==> src/rtl/ping_sequencer.sv <==
// Ping sequencer: IDLE -> TX -> BLANK -> LISTEN -> DRAIN with one shared 20-bit phase counter.
// Optional missed-trigger counter is compiled in with `define PING_SEQ_MISS_COUNT_EN.
module ping_sequencer #(
    parameter int unsigned TX_CYCLES     = 150,
    parameter int unsigned BLANK_CYCLES  = 1500,
    parameter int unsigned LISTEN_CYCLES = 120000
) (
    input  logic        clk_in,
    input  logic        rst_in,
    input  logic        enable_in,
    input  logic        trigger_in,
    input  logic        abort_in,
    input  logic        drain_done_in,
    output logic        tx_en_out,
    output logic        capture_en_out,
    output logic        busy_out,
    output logic        done_out,
    output logic [15:0] ping_count_out,
    output logic [7:0]  missed_count_out
);

    localparam int unsigned CNT_W  = 20;
    localparam int unsigned PING_W = 16;
    localparam int unsigned MISS_W = 8;

    localparam logic [CNT_W-1:0] TX_LAST     = CNT_W'(TX_CYCLES - 1);
    localparam logic [CNT_W-1:0] BLANK_LAST  = CNT_W'(BLANK_CYCLES - 1);
    localparam logic [CNT_W-1:0] LISTEN_LAST = CNT_W'(LISTEN_CYCLES - 1);
    localparam bit               SKIP_BLANK  = (BLANK_CYCLES == 0);

    typedef enum logic [2:0] {
        S_IDLE   = 3'd0,
        S_TX     = 3'd1,
        S_BLANK  = 3'd2,
        S_LISTEN = 3'd3,
        S_DRAIN  = 3'd4
    } state_t;

    state_t              state_q, state_d;
    logic [CNT_W-1:0]    cnt_q, cnt_d;
    logic [PING_W-1:0]   ping_q, ping_d;
    logic                done_d;
    logic                tx_en_q, capture_en_q, busy_q, done_q;

    // Next-state logic; abort wins over every other transition.
    always_comb begin
        state_d = state_q;
        cnt_d   = cnt_q + CNT_W'(1);
        ping_d  = ping_q;
        done_d  = 1'b0;
        if (state_q != S_IDLE && abort_in) begin
            state_d = S_IDLE;
            cnt_d   = '0;
        end else begin
            case (state_q)
                S_IDLE: begin
                    cnt_d = '0;
                    if (trigger_in && enable_in && !abort_in) begin
                        state_d = S_TX;
                    end
                end
                S_TX: begin
                    if (cnt_q == TX_LAST) begin
                        cnt_d   = '0;
                        state_d = SKIP_BLANK ? S_LISTEN : S_BLANK;
                    end
                end
                S_BLANK: begin
                    if (cnt_q == BLANK_LAST) begin
                        cnt_d   = '0;
                        state_d = S_LISTEN;
                    end
                end
                S_LISTEN: begin
                    if (cnt_q == LISTEN_LAST) begin
                        cnt_d   = '0;
                        state_d = S_DRAIN;
                    end
                end
                S_DRAIN: begin
                    cnt_d = '0;
                    if (drain_done_in) begin
                        state_d = S_IDLE;
                        done_d  = 1'b1;
                        ping_d  = ping_q + PING_W'(1);
                    end
                end
                default: begin
                    state_d = S_IDLE;
                    cnt_d   = '0;
                end
            endcase
        end
    end

    // State, counters and outputs all update together so outputs track the registered state.
    always_ff @(posedge clk_in or posedge rst_in) begin
        if (rst_in) begin
            state_q      <= S_IDLE;
            cnt_q        <= '0;
            ping_q       <= '0;
            tx_en_q      <= 1'b0;
            capture_en_q <= 1'b0;
            busy_q       <= 1'b0;
            done_q       <= 1'b0;
        end else begin
            state_q      <= state_d;
            cnt_q        <= cnt_d;
            ping_q       <= ping_d;
            tx_en_q      <= (state_d == S_TX);
            capture_en_q <= (state_d == S_LISTEN);
            busy_q       <= (state_d != S_IDLE);
            done_q       <= done_d;
        end
    end

    assign tx_en_out      = tx_en_q;
    assign capture_en_out = capture_en_q;
    assign busy_out       = busy_q;
    assign done_out       = done_q;
    assign ping_count_out = ping_q;

`ifdef PING_SEQ_MISS_COUNT_EN
    logic [MISS_W-1:0] missed_q;

    // Triggers seen while busy, including the DRAIN exit cycle; saturates.
    always_ff @(posedge clk_in or posedge rst_in) begin
        if (rst_in) begin
            missed_q <= '0;
        end else if (trigger_in && busy_q && missed_q != {MISS_W{1'b1}}) begin
            missed_q <= missed_q + MISS_W'(1);
        end
    end

    assign missed_count_out = missed_q;
`else
    assign missed_count_out = MISS_W'(0);
`endif

endmodule
==> config.mk <==
export PLATFORM = asap7
export DESIGN_NAME = ping_sequencer
export DESIGN_NICKNAME = d
export VERILOG_FILES = /design/src/rtl/ping_sequencer.sv
export SDC_FILE = /design/constraint.sdc
export NUM_CORES = 1
export LEC_CHECK = 0
export BUFFER_PORTS_ARGS = -buffer_cell BUFx3_ASAP7_75t_R
export CAP_MARGIN = 20
export CORE_ASPECT_RATIO = 1.4
export CORE_MARGIN = 1
export CORE_UTILIZATION = 44
export CORNER = TC
export DETAILED_ROUTE_END_ITERATION = 6
export GPL_TIMING_DRIVEN = 1
export PLACE_DENSITY_LB_ADDON = 0.15
export SYNTH_ARGS = -nofsm -noshare
export SYNTH_HDL_FRONTEND = slang
export SYNTH_SLANG_ARGS = --single-unit
export TNS_END_PERCENT = 10
==> constraint.sdc <==
# times in ps, capacitances in fF
create_clock -name clk_in -period 510 [get_ports clk_in]
set_input_delay 102 -clock clk_in [delete_from_list [all_inputs] [get_ports clk_in]]
set_output_delay 102 -clock clk_in [all_outputs]
set_load 2 [all_outputs]
==> flow_metrics.tcl, run 1 <==
set metrics [dict create \
    ir_drop_mv 1.63 \
    ys_types 31 \
    antenna_cells 0 \
    slew_headroom 0.338 \
    grtUsageTotal 0.0611 \
    vias 2196 \
    arrival_ps 399 \
    hold_depth 2 \
    max_freq_mhz 2790 \
    cts.repair.resized 0 \
    place_inst 363 \
    cap_viol_max_count 0 \
    hp-start "drain_done_in" \
    syn_area_per_cell_sq_um 0.150 \
    ys_seq_elements 43 \
    cts_buffers 5 \
    grt_max_degree 26 \
    hold_class "primary input to flip-flop" \
    syn2layout_area_growth_pct 17.0 \
    routed_wirelength_um 553 \
    clock_latency_ps 56 \
    drc 0 \
    required_ps 550 \
    synth.cell_area_sq_um 34.5 \
    synth_cells 230 \
    overflow 0 \
    cp_max_fo 8 \
    drt-initial-drc-count 68 \
    ioPinCount 34 \
    synth_top_area_share 0.473 \
    r2r-end "cnt_q[19]" \
    post-cts-setup-buffers 0 \
    hold_viol 0 \
    worstMarginPinSlew_ps 212 \
    fin_worst_skew_ps 5.01 \
    wl_per_cell_um 1.49 \
    end_kind "flip-flop" \
    start_util 0.451 \
    outcome "complete, no violations" \
    setup_viol 0 \
    finalCritPeriodShare 0.702 \
    cts_root_buf "BUFx2" \
    drive_gt1_frac 0.247 \
    die_x_um 9.48 \
    avgViaCountPerCell 5.92 \
    rows 38 \
    regToRegSetupSlack_ps 152 \
    die_y_um 12.5 \
    yosysSeqAreaShare 0.473 \
    synth_top_area_cell "DFFASRHQNx1" \
    fp.dieArea_sq_um 118 \
    cts_htree_levels 2 \
    grt_pass1_vias 1947 \
    tritoncts "done" \
    cts_buffer_depth 2 \
    start_kind "flip-flop" \
    drtPass1Iterations 4 \
    async_reset_ff_frac 1.00 \
    r2r-start "cnt_q[2]" \
    rsz0062_at_grt "no" \
    hold_path_end "done_out" \
    slew_violations 0 \
    fin_cells 371 \
    min_period_ps 358 \
    clock-sinks 43 \
    portBuffers 25 \
    tns_ps 0 \
    clk_pin_slew_ps 38 \
    ys.warnings.count 1 \
    reg2regPathDepth 5 \
    ant_nets 0 \
    holdBufCountCts 0 \
    gp_congestion 0.512 \
    dpl.hpwl_um 407 \
    fin_nets 300 \
    p_leak_uw 0.0263 \
    crit_type "flip-flop to flip-flop" \
    netlist_top_cells_area "DFFASRHQNx1 47%, XNOR2x2 5.6%, AND3x1 4.8%, OR3x1 4.8%, NAND2x1 4.1%" \
    coreArea_sq_um 76.5 \
    power_density_nw_per_um2 4330 \
    grt_pass1_wl_um 914 \
    synth_ff_type "DFFASRHQNx1" \
]
==> where the power goes <==
group / switching, uW / total (uW) / leakage [uW] / internal, uW
Combinational: 22.8 / 41.9 / 0.0189 / 19.0
Sequential: 7.14 / 79.4 / 0.00663 / 72.2
Clock: 31.3 / 53.3 / 0.000784 / 22.0
==> worst max path at each step <==
stage	end	cells past startpoint	from	slack (ps)
final	cnt_q[19]	5	cnt_q[2]	152
after global routing	cnt_q[19]	5	cnt_q[2]	145
after CTS	cnt_q[19]	5	cnt_q[2]	153
after detailed placement	ping_count_out[9]	6	drain_done_in	152
after global placement	ping_count_out[9]	6	drain_done_in	155
after floorplan	ping_count_out[9]	6	drain_done_in	178
==> state kept, by name (all words and copies together) (netlist names) <==
signal and flops:
done_out 1, tx_en_out 1, ping_count_out 16, state_q 3
busy_out 1, capture_en_out 1, cnt_q 20
==> per-layer routing <==
| layer | GRT usage | vias up | wire, um |
|---|---|---|---|
| M6 | 0 | 0 | 0 |
| M2 | 0.134 | 1233 | 216 |
| M1 | - | 844 | - |
| M4 | 0.0196 | 24 | 36 |
| M7 | 0 | - | 0 |
| M5 | 0.0283 | 0 | 24 |
| M3 | 0.119 | 95 | 277 |
==> cell families after synthesis <==
group | synth area share
AND/OR/NAND/NOR | 0.306
buffers and inverters | 0.0804
flip-flops | 0.473
XOR/XNOR | 0.0800
AO/OA/AOI/OAI | 0.0580
other | 0.00254
==> stage by stage <==
step | util | instance area, sq um | hold slack, ps | total power [uW] | setup slack, ps
6_report | 0.527 | 40.3 | 62.4 | 175 | 152
5_1_grt | 0.527 | 40.3 | 57.1 | 181 | 145
4_1_cts | 0.527 | 40.3 | 59.1 | 176 | 153
3_5_place_dp | 0.518 | 39.6 | 73.3 | 124 | 152
3_3_place_gp | 0.518 | 39.6 | 73.5 | 124 | 155
2_1_floorplan | - | 36.6 | 71.1 | 114 | 178
==> cell usage after synthesis (all sizes together), types with 2 or more instances <==
library cell	n
AOI21	2
AND2	10
DFFASRHQN	43
AND4	3
NOR2	4
XNOR2	14
OAI21	4
OA31	4
INV	29
AND5	6
NOR3	4
BUF	18
OR4	12
OR5	7
AND3	19
OR3	19
NAND2	17
OR2	6
XOR2	3
==> area by class of cell <==
class | count | area, sq um
clock buffer | 8 | 0.714
fill | 418 | 36.2
inverter | 29 | 1.27
multi-input combinational | 138 | 15.3
sequential | 43 | 16.3
tap | 76 | 2.22
tie | 51 | 2.23
timing repair buffer | 26 | 2.27
==> layout by cell type (no fill, tap or decap) <==
cell type,count
AND2x2,9
AND2x4,1
AND3x1,19
AND4x1,3
AND5x1,6
AO21x1,1
AO31x2,1
AOI21x1,2
BUFx10,1
BUFx2,7
BUFx3,26
DFFASRHQNx1,43
INVx1,29
NAND2x1,16
NAND2x2,1
NAND3x1,1
NOR2x1,4
NOR3x1,4
OA21x2,1
OA31x2,4
OAI21x1,4
OR2x2,6
OR3x1,19
OR4x1,11
OR4x2,1
OR5x1,7
TIEHIx1,43
TIELOx1,8
XNOR2x1,2
XNOR2x2,12
XOR2x2,3
==> worst max-delay path: stages, from the launching register on <==
cell and delay, ps:
DFFASRHQNx1 89, OR5x1 76, OR4x2 65, OR5x1 56, XOR2x2 38, AND2x4 18
Note: power is estimated with default switching activity, not from simulation.
==> run 2: changes to the inputs <==
clock period = 350 ps   (was 510 ps; I/O delays follow)
==> flow_metrics.tcl, run 2 (synthesis gave the netlist of run 1 again) <==
set metrics [dict create \
    syn2layout_area_growth_pct 20.6 \
    die_x_um 9.48 \
    setup_viol 0 \
    rsz0062_at_grt "no" \
    dpl.hpwl_um 423 \
    layout_common_cells "43 x DFFASRHQNx1, 43 x TIEHIx1, 40 x BUFx3" \
    hold_viol 0 \
    ioPinCount 34 \
    drtPass1Iterations 4 \
    grt_pass1_wl_um 942 \
    cts_htree_levels 2 \
    cts_buffer_depth 2 \
    clock_latency_ps 57 \
    clock-sinks 43 \
    final_util 0.543 \
    power_density_nw_per_um2 6230 \
    tns_ps 0 \
    hold_class "primary input to flip-flop" \
    fill_cells 446 \
    fp.dieArea_sq_um 118 \
    slew_headroom 0.608 \
    routed_wirelength_um 567 \
    start_util 0.451 \
    wl_per_cell_um 1.47 \
    vias 2249 \
    die_y_um 12.5 \
    arrival_ps 362 \
    fin_worst_skew_ps 6.52 \
    outcome "complete, no violations" \
    fin_nets 314 \
    p_leak_uw 0.0290 \
    required_ps 390 \
    grt_max_degree 44 \
    cap_viol_max_count 0 \
    coreArea_sq_um 76.5 \
    timing.hold.ws_ps 26.7 \
    drc 0 \
    cp_max_fo 8 \
    rows 38 \
    drive_gt1_frac 0.282 \
    clk_pin_slew_ps 41 \
    slew_violations 0 \
    cts_root_buf "BUFx2" \
    worstMarginPinSlew_ps 125 \
    gp_congestion 0.507 \
    end_kind "flip-flop" \
    grtUsageTotal 0.0624 \
    antenna_cells 0 \
    largest_reg_flops 20 \
    portBuffers 25 \
    start_kind "flip-flop" \
    grt_pass1_vias 2117 \
    regMostFlops "cnt_q" \
    overflow 0 \
    cts.repair.resized 0 \
    drt-initial-drc-count 33 \
    avgViaCountPerCell 5.84 \
    min_period_ps 323 \
    post-cts-setup-buffers 0 \
    finalCritPeriodShare 0.922 \
    max_freq_mhz 3100 \
    crit_type "flip-flop to flip-flop" \
    ant_nets 0 \
    ir_drop_mv 2.03 \
    tritoncts "done" \
    holdBufCountCts 0 \
    cts_buffers 5 \
]
run 2: cell types whose count changed in the layout (fill, tap and decap cells not counted), sizes merged:
cell  delta
INV      +1
BUF     +13
run 2: final timing paths:
path	endpoint	cells past startpoint	slack, ps	from
worst max register to register	cnt_q[17]	5	27	cnt_q[3]
max in group asynchronous	cnt_q[15]	3	268	rst_in
worst max-delay path	cnt_q[17]	5	27	cnt_q[3]
worst min register to register	cnt_q[7]	2	72	cnt_q[7]
min in group asynchronous	ping_count_out[1]	3	48	rst_in
worst min-delay path	done_out	2	27	drain_done_in
run 2: where the power goes:
group | internal (uW) | leakage [uW] | switching (uW) | total, uW
combinational | 31.0 | 0.0216 | 38.0 | 69.1
sequential | 105 | 0.00663 | 6.39 | 112
clock | 30.6 | 0.000819 | 47.5 | 78.1
run 2: area by class of cell:
cell class	count	area [sq um]	area share
Sequential cell	43	16.3	0.392
Clock buffer	7	0.642	0.0154
Clock inverter	1	0.0875	0.00211
Inverter	29	1.27	0.0305
Multi-Input combinational cell	138	15.3	0.368
Tie cell	51	2.23	0.0537
Timing Repair Buffer	40	3.50	0.0842
Tap cell	76	2.22	0.0534
run 2: metrics by stage:
stage / worst slack (ps) / instance area [sq um] / total power [uW] / instances
floorplan: 19.1 / 36.6 / 167 / 279
global placement: 27.2 / 40.8 / 184 / 377
global route: 17.6 / 41.5 / 268 / 385
CTS: 28.5 / 41.5 / 261 / 385
detailed placement: 24.5 / 40.8 / 185 / 377
finish: 27.2 / 41.5 / 259 / 385
run 2: layer usage:
metal  GRT usage  wire [um]
M4        0.0196         39
M5        0.0283         25
M6             0          0
M3         0.134        301
M2         0.123        201
M7             0          0
run 2: worst max-delay path: stages, from the launching register on:
cell and delay, ps:
DFFASRHQNx1 78, OR5x1 57, OR4x2 59, OR4x1 53, XOR2x2 39, AND2x2 19
